<file path="src/rtl/disp_bin2bcd.sv">
// Sequential shift-add-3 binary-to-BCD converter feeding the seven-segment digit mux.
// Optional leading-zero blanking of upper digits when DISP_BCD_LZB_EN is defined.
module disp_bin2bcd #(
  parameter int BIN_W = 14
) (
  input  logic             clk,
  input  logic             reset,
  input  logic             start,
  input  logic [BIN_W-1:0] bin,
  output logic             busy,
  output logic             done,
  output logic [15:0]      bcd,
  output logic             ovf
);

  typedef enum logic [1:0] {
    IDLE  = 2'd0,
    SHIFT = 2'd1,
    DONE  = 2'd2
  } state_t;

  state_t           state_q, state_d;
  logic [BIN_W-1:0] b_q, b_d;
  logic [15:0]      s_q, s_d;
  logic [15:0]      s_adj;
  logic [3:0]       cnt_q, cnt_d;
  logic             sat_q, sat_d;
  logic [15:0]      bcd_q, bcd_d;
  logic             ovf_q, ovf_d;
  logic             busy_q, busy_d;
  logic             done_q, done_d;
  logic [13:0]      bin_ext;

  // Nibble-wise correction: each digit >= 5 gets +3 before the shift, no inter-digit carry.
  function automatic logic [15:0] add3(input logic [15:0] v);
    logic [15:0] r;
    r = v;
    for (int i = 0; i < 4; i++) begin
      if (r[4*i +: 4] >= 4'd5) begin
        r[4*i +: 4] = r[4*i +: 4] + 4'd3;
      end else begin
        r[4*i +: 4] = r[4*i +: 4];
      end
    end
    return r;
  endfunction

  function automatic logic [15:0] blank_lz(input logic [15:0] v);
    logic [15:0] r;
    r = v;
`ifdef DISP_BCD_LZB_EN
    if (v[15:12] == 4'd0) begin
      r[15:12] = 4'hF;
      if (v[11:8] == 4'd0) begin
        r[11:8] = 4'hF;
        if (v[7:4] == 4'd0) begin
          r[7:4] = 4'hF;
        end else begin
          r[7:4] = v[7:4];
        end
      end else begin
        r[11:8] = v[11:8];
      end
    end else begin
      r[15:12] = v[15:12];
    end
`endif
    return r;
  endfunction

  assign bin_ext = 14'(bin);

  // Next-state and datapath logic for IDLE/SHIFT/DONE.
  always_comb begin
    state_d = state_q;
    b_d     = b_q;
    s_d     = s_q;
    s_adj   = add3(s_q);
    cnt_d   = cnt_q;
    sat_d   = sat_q;
    bcd_d   = bcd_q;
    ovf_d   = ovf_q;
    case (state_q)
      IDLE: begin
        if (start) begin
          b_d     = bin;
          s_d     = 16'h0000;
          cnt_d   = 4'(BIN_W);
          sat_d   = (bin_ext > 14'd9999);
          state_d = SHIFT;
        end else begin
          state_d = IDLE;
        end
      end
      SHIFT: begin
        s_d   = {s_adj[14:0], b_q[BIN_W-1]};
        b_d   = {b_q[BIN_W-2:0], 1'b0};
        cnt_d = cnt_q - 4'd1;
        if (cnt_q == 4'd1) begin
          bcd_d   = sat_q ? 16'h9999 : blank_lz(s_d);
          ovf_d   = sat_q;
          state_d = DONE;
        end else begin
          state_d = SHIFT;
        end
      end
      DONE: begin
        state_d = IDLE;
      end
      default: begin
        state_d = IDLE;
      end
    endcase
    busy_d = (state_d == SHIFT);
    done_d = (state_d == DONE);
  end

  // State and output registers with synchronous reset.
  always_ff @(posedge clk) begin
    if (reset) begin
      state_q <= IDLE;
      b_q     <= '0;
      s_q     <= 16'h0000;
      cnt_q   <= 4'd0;
      sat_q   <= 1'b0;
      bcd_q   <= 16'h0000;
      ovf_q   <= 1'b0;
      busy_q  <= 1'b0;
      done_q  <= 1'b0;
    end else begin
      state_q <= state_d;
      b_q     <= b_d;
      s_q     <= s_d;
      cnt_q   <= cnt_d;
      sat_q   <= sat_d;
      bcd_q   <= bcd_d;
      ovf_q   <= ovf_d;
      busy_q  <= busy_d;
      done_q  <= done_d;
    end
  end

  assign busy = busy_q;
  assign done = done_q;
  assign bcd  = bcd_q;
  assign ovf  = ovf_q;

endmodule
</file>
<file path="config.mk">
export PLATFORM = asap7
export DESIGN_NAME = disp_bin2bcd
export DESIGN_NICKNAME = d
export VERILOG_FILES = /design/src/rtl/disp_bin2bcd.sv
export SDC_FILE = /design/constraint.sdc
export NUM_CORES = 1
export LEC_CHECK = 0
export BUFFER_PORTS_ARGS = -buffer_cell BUFx4_ASAP7_75t_R
export CORE_MARGIN = 0.5
export CORE_UTILIZATION = 51
export CORNER = TC
export DETAILED_ROUTE_END_ITERATION = 10
export GPL_TIMING_DRIVEN = 0
export PLACE_DENSITY = 0.78
export SETUP_SLACK_MARGIN = 50.0
export SLEW_MARGIN = 30
export SYNTH_ARGS = -nofsm -noshare
export SYNTH_HDL_FRONTEND = slang
export SYNTH_SLANG_ARGS = --single-unit
</file>
<file path="constraint.sdc">
# times in ps, capacitances in fF
create_clock -name clk -period 540 [get_ports clk]
set_input_delay 81 -clock clk [delete_from_list [all_inputs] [get_ports clk]]
set_output_delay 81 -clock clk [all_outputs]
set_load 1 [all_outputs]
</file>
## Word level (Yosys, flattened, before mapping)

Index checks and enable logic that the tools add are counted.

- Register bits: 56
- Input bits: 17
- Output and inout bits: 19
- Word-level logic and storage cells: 43

- Add/sub/neg operators: 5
- $lt $le $gt $ge: 5
- Equality and inequality tests: 5
- Muxes and demuxes: 14
- Reduce and logical (&&, ||, !) cells: 5

Operator list:

| kind | number |
|---|---|
| two-way mux 16 bit | 2 |
| one-hot mux 16 bit (2 select lines) | 1 |
| one-hot mux 14 bit (2 select lines) | 1 |
| greater-or-equal comparator 4 x 3 -> 1 bit, second input constant | 4 |
| two-way mux 4 bit | 4 |
| > comparator 14 bit, second input constant | 1 |
| two-way mux 14 bit | 1 |
| adder 4 x 2 -> 4 bit, second input constant | 3 |
| one-hot mux 4 bit (2 select lines) | 1 |
| AND reduction 2 bit | 3 |
| equality test 2 x 1 -> 1 bit, second input constant | 2 |
| equality test 4 x 1 -> 1 bit, second input constant | 1 |
| one-hot mux 2 bit (2 select lines) | 1 |
| subtractor 4 x 1 -> 4 bit, second input constant | 1 |
| adder 3 x 2 -> 3 bit, second input constant | 1 |
| two-way mux 3 bit | 1 |
| equality test 2 bit, second input constant | 1 |
| logical NOT 2 bit | 1 |
| two-way mux 2 bit | 1 |
| inequality test 2 bit, second input constant | 1 |
| nonzero test 2 bit | 1 |
| two-way mux 1 bit | 1 |

## Logic depth before layout (Yosys ltp)

Gate-level depths: netlist (run 1).

- Word-level depth: 4
- Depth in mapped cells: 7
- Mapped depth without buffers: 4

## Worst setup path before layout (run 1)

Ideal clock, no wire load.

- Kind: input -> register
- Start: input reset
- End: register b_q[3]
- Library setup time: 20.1 ps
- Arrival time: 216.7 ps
- Data required time: 519.9 ps
- Slack: 303.1 ps
- Cell stages on the path: 5
- Buffers on the path: 3
- Path through: BUFx2 -> INVx1 -> BUFx2 -> BUFx2 -> OA211x2

RTL lines:

| element | line | source |
|---|---|---|
| start: declaration | 7 | `input logic reset,` |
| end signal: assignment | 122 | `b_q <= '0;` |
| end signal: assignment | 132 | `b_q <= b_d;` |
| end: declaration | 23 | `logic [BIN_W-1:0] b_q, b_d;` |

No word-level cell between the ends.

## Final worst setup path (run 1)

- Start: register busy_q (netlist: busy)
- End: output busy

RTL lines:

| element | line | source |
|---|---|---|
| start: declaration | 30 | `logic busy_q, busy_d;` |
| start signal: assignment | 138 | `busy_q <= busy_d;` |
| end: declaration | 10 | `output logic busy,` |

No word-level cell between the ends.

==> summary.txt, run 1 <==
Final hold vios: 0
Worst Reg-to-Reg Cells: 7
Routed length per instance: 1.72 microns
Largest net degree at the start of global routing: 16
Routed wire length: 703 microns
Final nets: 360
Hold buffers post-CTS: 0
Reg-to-Reg Start: busy
Post-synthesis sequential area ratio: 40.8%
Worst R2R Setup Slack: 294 ps
Setup TNS: 0 ps
DR iter-0 viols: 59
Die X: 9.70 microns
I/O pins: 36
DRC viols: 0
Hold endpoint: bcd[3]
Worst Tran Pin Value: 69.3 ps
Worst R2R End: s_q[12]
Fin Clk Skew: 5.54 ps
Number of port buffers: 34
Synth Warn #: 1
Fin area: 44.6 sq um
#FFs+latches synth: 54
Hold path depth: 2
Clock Path Buffers: 2
CP endpoint kind: output pin
Die Y-Extent: 9.70 microns
Syn nets: 319
Vias: 2,831
Post-synthesis instance total: 302
Post-synthesis simple-gate area fraction: 19.1%
Pre-CTS WS: 281 ps
CTS tree: done
Clock slew at reported path FFs: 47 ps
Post-CTS sizing: 0
Total of max-cap violations: 0
Vias per cell: 6.94
Max-slew violation count: 0
Avg Cell Area, Syn: 0.128 sq um
First-pass GRT wire length: 1140 microns
DP HPWL: 511 microns
Clock Latency Late Sink: 58 ps
Pre-antenna DRT Iters: 4
# rows: 32
CORE AREA: 74.6 sq um
Arrival time at the worst endpoint: 225 ps
Worst Path Required: 459 ps
Pwr Total: 0.000217 W
Initial Utilization: 51.8%
Num CTS Buffers: 5
Layout cell share with drive strength beyond 1: 28.2%
Min-delay src: reset
Status: finished, final reports clean
Adder-cell share of the synthesized area: 0%
H-tree Lvls: 2
Xor and xnor area share after synthesis: 1.66%
Endpoints failing setup: 0
Peak VDD IR: 1430 uV
Root Buffer: BUFx2
Placed Area: 44.0 sq um
Total track usage: 9.22%
Critical Setup Path Class: reg2out
Maximum fanout along the worst path: 10
Fin crit period: 306 ps
RSZ-0062 raised after global routing: false
Ratio of final minimum period to clock period: 56.7%
Detail Route Antenna Nets: 0
Worst slew margin: 78.3%
Fmax achieved: 3260 MHz
Hold WS: 40.1 ps
Final WS setup: 234 ps
Area Overhead vs Synth: 15.3%
Cell Area, Synth: 38.6 sq um
Gr ovfl total: 0
# clock sinks: 54
Hold Crit Class: in2reg
Die ar.: 94.1 sq um
Vias in the first global route: 2,516
Main combinational cell family by area after synthesis: compound AO/OA/AOI/OAI gates
Pwr dens: 4880 nW/um^2
Routability cong.: 0.531
N_diodes: 0
Count of cell types in the netlist: 31
Compound-Gate Fraction of Synth Area: 27.8%
CP Launch Type: register
Leak: 40.6 nW
Post-CTS setup buffer count: 0
[cells in the mapped netlist]
library cell	count	share of area (%)
AND2x2	7	1.6
AND2x4	1	0.38
AND3x1	23	5.2
AND3x4	1	0.53
AND4x1	3	0.79
AND4x2	1	0.30
AND5x1	1	0.30
AO21x1	31	7.0
AO32x1	17	5.1
AOI211x1	2	0.91
AOI21x1	11	3.3
AOI221x1	7	3.7
BUFx2	12	2.3
BUFx3	3	0.68
BUFx4f	1	0.30
BUFx6f	4	1.5
DFFHQNx1	54	41
INVx1	50	5.7
INVx3	1	0.19
NAND2x1	29	6.6
NAND3x1	1	0.42
NOR2x1	3	0.68
OA211x2	18	5.4
OA21x2	2	0.53
OAI21x1	1	0.30
OAI22x1	4	1.5
OR3x1	8	1.8
OR4x1	1	0.26
OR5x1	1	0.30
XNOR2x2	3	1.2
XOR2x2	1	0.42
[layout make-up]
| class | instances | area, sq um |
|---|---|---|
| Multi-Input combinational cell | 177 | 18.8 |
| Clock buffer | 7 | 0.510 |
| Buffer | 20 | 1.84 |
| Clock inverter | 1 | 0.0729 |
| Tap cell | 64 | 1.87 |
| Fill cell | 402 | 30.1 |
| Timing Repair Buffer | 34 | 3.47 |
| Inverter | 51 | 2.26 |
| Sequential cell | 54 | 15.7 |
[critical path, stage by stage (launching register included)]
cell and delay [ps]:
DFFHQNx1 62, BUFx6f 24, INVx3 9, BUFx6f 21, BUFx6f 23, BUFx4 27
[registers in the layout, summed over array words and instances (netlist names)]
name and count:
b_q 14, busy 1, ovf 1, bcd 16, s_q 16, cnt_q 4, state_q 1, sat_q 1
[worst max-delay path by stage]
stage	startpoint	end	slack (ps)	cells after the start
2_1_floorplan	reset	b_q[3]	303	5
3_3_place_gp	reset	state_q[1]	281	5
3_5_place_dp	reset	s_q[9]	281	5
4_1_cts	busy	busy	233	5
5_1_grt	busy	busy	225	5
6_report	busy	busy	234	5
[per-layer routing]
metal  share of wire, %  wire length, microns  global-route usage [%]  vias up
M1                    -                     -                       -     1130
M7                    0                     0                       0        -
M4                  8.5                    60                    2.11       26
M5                  2.0                    14                    2.33        0
M2                   41                   290                    23.3     1518
M6                    0                     0                       0        0
M3                   48                   338                    17.3      157
[cell families after synthesis]
kind of cell	after synthesis
AND/OR/NAND/NOR	80
flip-flops	54
AO/OA/AOI/OAI	93
XOR/XNOR	4
buffers and inverters	71
[where the power goes]
part	internal [W]	switching (W)	total [W]
Sequential	0.000124	0.00000434	0.000128
Clock	0.0000139	0.0000365	0.0000504
Combinational	0.0000199	0.0000187	0.0000387
Total	0.000158	0.0000596	0.000217
[stage by stage]
| stage | instances | utilization, % |
|---|---|---|
| 6_report | 408 | 59.7 |
| 5_1_grt | 408 | 59.7 |
| 4_1_cts | 408 | 59.7 |
| 3_5_place_dp | 400 | 58.9 |
| 3_3_place_gp | 400 | 58.9 |
| 2_1_floorplan | 302 | - |
[layout by cell type (no fill, tap or decap), types with 4 or more instances in the layout]
master and count:
NAND2x1 29, BUFx6f 4, AO32x1 17, OR3x1 8
AND3x1 23, AOI21x1 11, BUFx4 34, DFFHQNx1 54
AOI221x1 7, BUFx2 19, OA211x2 18, AO21x1 31
OAI22x1 4, AND2x2 7, INVx1 50
(Power assumes the default switching activity.)
==> inputs of run 2 (changes only) <==
--- a/config.mk
+++ b/config.mk
@@ -11,7 +11,7 @@
 export CORNER = TC
 export DETAILED_ROUTE_END_ITERATION = 10
 export GPL_TIMING_DRIVEN = 0
-export PLACE_DENSITY = 0.78
+export PLACE_DENSITY = 0.81
 export SETUP_SLACK_MARGIN = 50.0
 export SLEW_MARGIN = 30
 export SYNTH_ARGS = -nofsm -noshare
==> constraint.sdc (replaced) <==
# times in ps, capacitances in fF
create_clock -name clk -period 250 [get_ports clk]
set_input_delay 37.5 -clock clk [delete_from_list [all_inputs] [get_ports clk]]
set_output_delay 37.5 -clock clk [all_outputs]
set_load 1 [all_outputs]
==> run 2 against run 1 <==
Compared with the run above: utilization rose by 8.2 points; power increased by 130%; sequential share of layout area fell by 4.3 points; largest power group unchanged.
==> summary.txt, run 2 (synthesis gave the netlist of run 1 again) <==
Status: finished, final reports clean
Crit. path cell count: 5
Detail Route Antenna Nets: 0
# clock sinks: 54
Max stage delay cell, worst path: DFFHQNx1
Arrival time at the worst endpoint: 201 ps
# rows: 32
Critical path buffers and inverters: 5
Fin area: 50.7 sq um
Critical path's top delay family: buffers and inverters
Area Overhead vs Synth: 31.2%
CTS tree: done
Number of port buffers: 34
P_int: 0.000365 W
Endpoints failing setup: 0
Slowest cell delay on critical path: 62 ps
Peak VDD IR: 3280 uV
Vias in the first global route: 2,688
Routed length per instance: 1.97 microns
DR iter-0 viols: 35
Pwr dens: 9960 nW/um^2
Worst Reg-to-Reg Cells: 8
RSZ-0062 raised after global routing: true
CP endpoint kind: output pin
Vias: 3,168
Total track usage: 10.1%
Max-slew violation count: 0
Vias per cell: 7.15
Setup TNS: 0 ps
CORE AREA: 74.6 sq um
P_sw: 0.000140 W
Fin crit period: 238 ps
Sw Ratio: 27.8%
CP Launch Type: register
First-pass GRT wire length: 1240 microns
Placed Area: 44.2 sq um
Critical Setup Path Class: reg2out
Die Y-Extent: 9.70 microns
Final WS setup: 11.8 ps
Fmax achieved: 4200 MHz
DRC viols: 0
Total of max-cap violations: 0
Post-layout util: 67.9%
Worst slew margin: 80.7%
CP cell instances: BUFx6f, INVx4, BUFx12f, BUFx12f, BUFx6f
Layout cell share with drive strength beyond 1: 38.5%
Initial Utilization: 51.8%
Leading cell type in the layout, fill and taps excluded: DFFHQNx1
Hold Crit Class: in2reg
Placed cells: 400
Root Buffer: BUFx2
Final nets: 395
Die ar.: 94.1 sq um
Pre-antenna DRT Iters: 3
Gr ovfl total: 0
Maximum fanout along the worst path: 4
Routed wire length: 874 microns
Combinational share of power: 23.7%
Sequential group share of total power: 54.9%
Most frequent cells in the layout: 54 x DFFHQNx1, 49 x INVx1, 31 x AO21x1
Final hold vios: 0
Worst Path Required: 213 ps
Largest net degree at the start of global routing: 16
Pre-CTS WS: 18.1 ps
Num CTS Buffers: 5
Die X: 9.70 microns
Clock slew at reported path FFs: 48 ps
Routability cong.: 0.568
Clk pwr share: 21.4%
Ratio of final minimum period to clock period: 95.3%
N_diodes: 0
H-tree Lvls: 2
Hold path depth: 3
DP HPWL: 508 microns
Fin Clk Skew: 6.36 ps
Clock Path Buffers: 2
I/O pins: 36
Clock Latency Late Sink: 60 ps
Leak: 52.2 nW
Worst Tran Pin Value: 61.7 ps
Non-Filler Instances: 443
run 2: cell types whose count changed in the layout (fill, tap and decap cells not counted), sizes merged:
cell / previous run / this run
BUF: 61 / 96
run 2: timing repair:
item | 4_1_cts | 5_1_grt
setup endpoints to repair | 53 | 66
endpoints found under the hold margin | 0 | 4
pin swaps | 7 | 9
resized for setup | 26 | 39
gates cloned | 3 | 3
hold buffers | 0 | 1
setup buffers | 13 | 15
run 2: tightest hold or removal path: stages:
cell,delay [ps]
BUFx2,13
BUFx2,26
AOI221x1,16
run 2: final cells by class:
cell class	instances	area, sq um
Inverter	51	2.30
Clock buffer	7	0.510
Fill cell	318	24.0
Tap cell	64	1.87
Clock inverter	1	0.0729
Buffer	20	2.89
Timing Repair Buffer	69	7.63
Sequential cell	54	15.7
Multi-Input combinational cell	177	19.7
run 2: path summary, 6_finish.rpt:
kind | start | endpoint | slack, ps
max reg2reg | busy | cnt_q[3] | 13
min | reset | bcd[8] | 15
min reg2reg | bcd[14] | bcd[14] | 66
max | busy | busy | 12
run 2: metrics by stage:
stage	total power, W	hold WS, ps
floorplan	0.000355	56.5
global placement	0.000373	58.5
detailed placement	0.000374	59.4
CTS	0.000490	0.671
global route	0.000517	13.1
finish	0.000505	15.4
run 2: routing by layer:
metal  GRT usage [%]  part of all wire, %  vias up  routed length [microns]
M2              24.4                   33     1664                      290
M1                 -                    -     1200                        -
M4              2.58                   13       32                      114
M6                 0                    0        0                        0
M5              2.73                  2.4        0                       21
M7                 0                    0        -                        0
M3              19.6                   51      272                      447
run 2: power groups by stage:
| stage | registers [W] | clock network, W | logic, W |
|---|---|---|---|
| 2_1_floorplan | 0.000288 | 0 | 0.0000669 |
| 3_3_place_gp | 0.000289 | 0 | 0.0000841 |
| 3_5_place_dp | 0.000289 | 0 | 0.0000849 |
| 4_1_cts | 0.000277 | 0.000109 | 0.000103 |
| 5_1_grt | 0.000278 | 0.000116 | 0.000123 |
| 6_report | 0.000277 | 0.000108 | 0.000119 |
==> inputs of run 3 (changes only) <==
--- a/config.mk
+++ b/config.mk
@@ -5,13 +5,15 @@
 export SDC_FILE = /design/constraint.sdc
 export NUM_CORES = 1
 export LEC_CHECK = 0
+export ABC_AREA = 1
 export BUFFER_PORTS_ARGS = -buffer_cell BUFx4_ASAP7_75t_R
 export CORE_MARGIN = 0.5
 export CORE_UTILIZATION = 51
 export CORNER = TC
+export CTS_BUF_LIST = BUFx16f_ASAP7_75t_R
 export DETAILED_ROUTE_END_ITERATION = 10
 export GPL_TIMING_DRIVEN = 0
-export PLACE_DENSITY = 0.81
+export PLACE_DENSITY = 0.8
 export SETUP_SLACK_MARGIN = 50.0
 export SLEW_MARGIN = 30
 export SYNTH_ARGS = -nofsm -noshare
==> run 3 against run 2 <==
Compared with the run above: count of clock-buffer cells in the layout shrank 2; critical path type is now reg2reg; largest power group unchanged; non-clock buffer count shrank 18; design area grew 7.1%; wire length shrank 13%; synthesized cell count grew 15%; die area grew 10%; sequential share of layout area shrank 2.0 points; worst hold slack gained 11 ps.
==> summary.txt, run 3 <==
Status: finished, final reports clean
Hold Crit Class: in2reg
Total of max-cap violations: 0
Primary FF master, synth: DFFHQNx1
Avg Cell Area, Syn: 0.124 sq um
Routed length per instance: 1.59 microns
Routability cong.: 0.537
Max-slew violation count: 0
Hold buffers post-CTS: 0
Setup TNS: 0 ps
Die X: 10.2 microns
Area Overhead vs Synth: 26.4%
Worst Path Required: 283 ps
CP Launch Type: register
DP HPWL: 528 microns
# clock sinks: 54
First-pass GRT wire length: 1220 microns
Non-Filler Instances: 478
Layout cell share with drive strength beyond 1: 33.7%
Ratio of final minimum period to clock period: 82.3%
#FFs+latches synth: 54
Most frequent cell after synthesis: INVx1
Fin area: 54.3 sq um
Arrival time at the worst endpoint: 238 ps
Vias per cell: 6.17
Pwr dens: 11,400 nW/um^2
Detail Route Antenna Nets: 0
Clock Latency Late Sink: 42 ps
Peak VDD IR: 4970 uV
Gr ovfl total: 0
Leak: 53.8 nW
Fmax achieved: 4860 MHz
Cell Area, Synth: 43.0 sq um
Initial Utilization: 52.8%
Final hold vios: 0
Count of cell types in the netlist: 26
Placed cells: 447
Critical Setup Path Class: reg2reg
Post-synth ARST share: 0%
I/O pins: 36
Synth Warn #: 1
Hold WS: 25.9 ps
N_diodes: 0
Placed Area: 48.7 sq um
CP endpoint kind: register
Worst slew margin: 75.1%
Leading cell type in the layout, fill and taps excluded: INVx1
CORE AREA: 81.3 sq um
Clock Path Buffers: 2
Post-synthesis sequential area ratio: 36.6%
CTS tree: done
Die ar.: 104 sq um
Vias: 2,950
Syn nets: 364
Routed wire length: 761 microns
H-tree Lvls: 2
Yosys top cell area share: 36.6%
Top post-synthesis cells by count: 61 x INVx1, 56 x NAND2x1, 54 x DFFHQNx1
# rows: 33
Endpoints failing setup: 0
Fin Clk Skew: 2.54 ps
Total track usage: 9.53%
Clock slew at reported path FFs: 13 ps
Die Y-Extent: 10.2 microns
Most area-consuming cells after synthesis: DFFHQNx1 37%, AOI21x1 14%, NAND2x1 11%, INVx1 6.2%, OAI21x1 6.0%
Number of port buffers: 34
Maximum fanout along the worst path: 10
Largest net degree at the start of global routing: 16
Final nets: 428
Fin crit period: 206 ps
Root Buffer: BUFx16f
Vias in the first global route: 2,785
RSZ-0062 raised after global routing: true
DR iter-0 viols: 65
Pre-antenna DRT Iters: 2
Synth area leader: DFFHQNx1
Most frequent cells in the layout: 59 x INVx1, 53 x AOI21x1, 53 x DFFHQNx1
Num CTS Buffers: 5
Worst Tran Pin Value: 79.6 ps
Post-synthesis instance total: 347
DRC viols: 0
## run 3: cell count changes after synthesis, moves of 19 or more
cell	delta
NAND2x1	+27
NOR2x1	+19
OAI21x1	+21
AOI21x1	+42
AND3x1	-21
AO21x1	-23
## run 3: through the flow
stage	power, W	worst slack (ps)	utilization, %
after floorplan	0.000347	35.2	-
after global placement	0.000365	16.7	59.9
after detailed placement	0.000366	15.5	59.9
after CTS	0.000606	47.4	64.2
after global routing	0.000630	40.9	66.8
final	0.000617	44.2	66.8
## run 3: what timing repair did
action	in CTS	in global routing
setup buffers	12	8
endpoints found under the hold margin	0	0
pin swaps	8	17
gates cloned	1	2
setup endpoints to repair	48	48
gates resized for setup	6	23
## run 3: cell families (layout without fill, tap and decap cells)
| group | count (synthesis) | after routing | synth area share [%] |
|---|---|---|---|
| DFF | 54 | 54 | 36.6 |
| AOI/OAI and AO/OA | 105 | 105 | 28.9 |
| and+or+nand+nor | 103 | 104 | 22.0 |
| buffers and inverters | 78 | 142 | 9.81 |
| xor gates and xnor gates | 7 | 7 | 2.61 |
## run 3: worst paths after layout
| check | end | from | slack [ps] | depth (start not counted) |
|---|---|---|---|---|
| hold reg to reg | bcd[0] | b_q[13] | 54 | 1 |
| setup / recovery | s_q[3] | busy | 44 | 5 |
| setup reg to reg | s_q[3] | busy | 44 | 5 |
| hold / removal | b_q[6] | bin[6] | 26 | 3 |
## run 3: power breakdown
group / internal [W] / switching [W] / total (W)
clock: 0.000141 / 0.0000936 / 0.000235
combinational: 0.0000481 / 0.0000575 / 0.000106
sequential: 0.000271 / 0.00000572 / 0.000276
total: 0.000460 / 0.000157 / 0.000617
## run 3: critical path, stage by stage (launching register included)
cell and delay (ps):
DFFHQNx2 77, AO21x2 41, BUFx6f 25, BUFx12f 24, NAND2x1 14, AOI21x1 13
## run 3: metal layers
metal / vias to the layer above / GRT usage, % / routed length [microns]
M7: - / 0 / 0
M6: 0 / 0 / 0
M5: 0 / 2.05 / 16
M4: 25 / 2.10 / 42
M3: 111 / 19.8 / 388
M2: 1599 / 22.1 / 314
M1: 1215 / - / -
## run 3: final cells by class
| class | instances | area [sq um] |
|---|---|---|
| Buffer | 15 | 1.98 |
| Sequential cell | 54 | 15.8 |
| Multi-Input combinational cell | 216 | 24.2 |
| Clock inverter | 3 | 0.160 |
| Clock buffer | 5 | 1.60 |
| Timing Repair Buffer | 56 | 5.85 |
| Inverter | 63 | 2.86 |
| Fill cell | 395 | 27.0 |
| Tap cell | 66 | 1.92 |
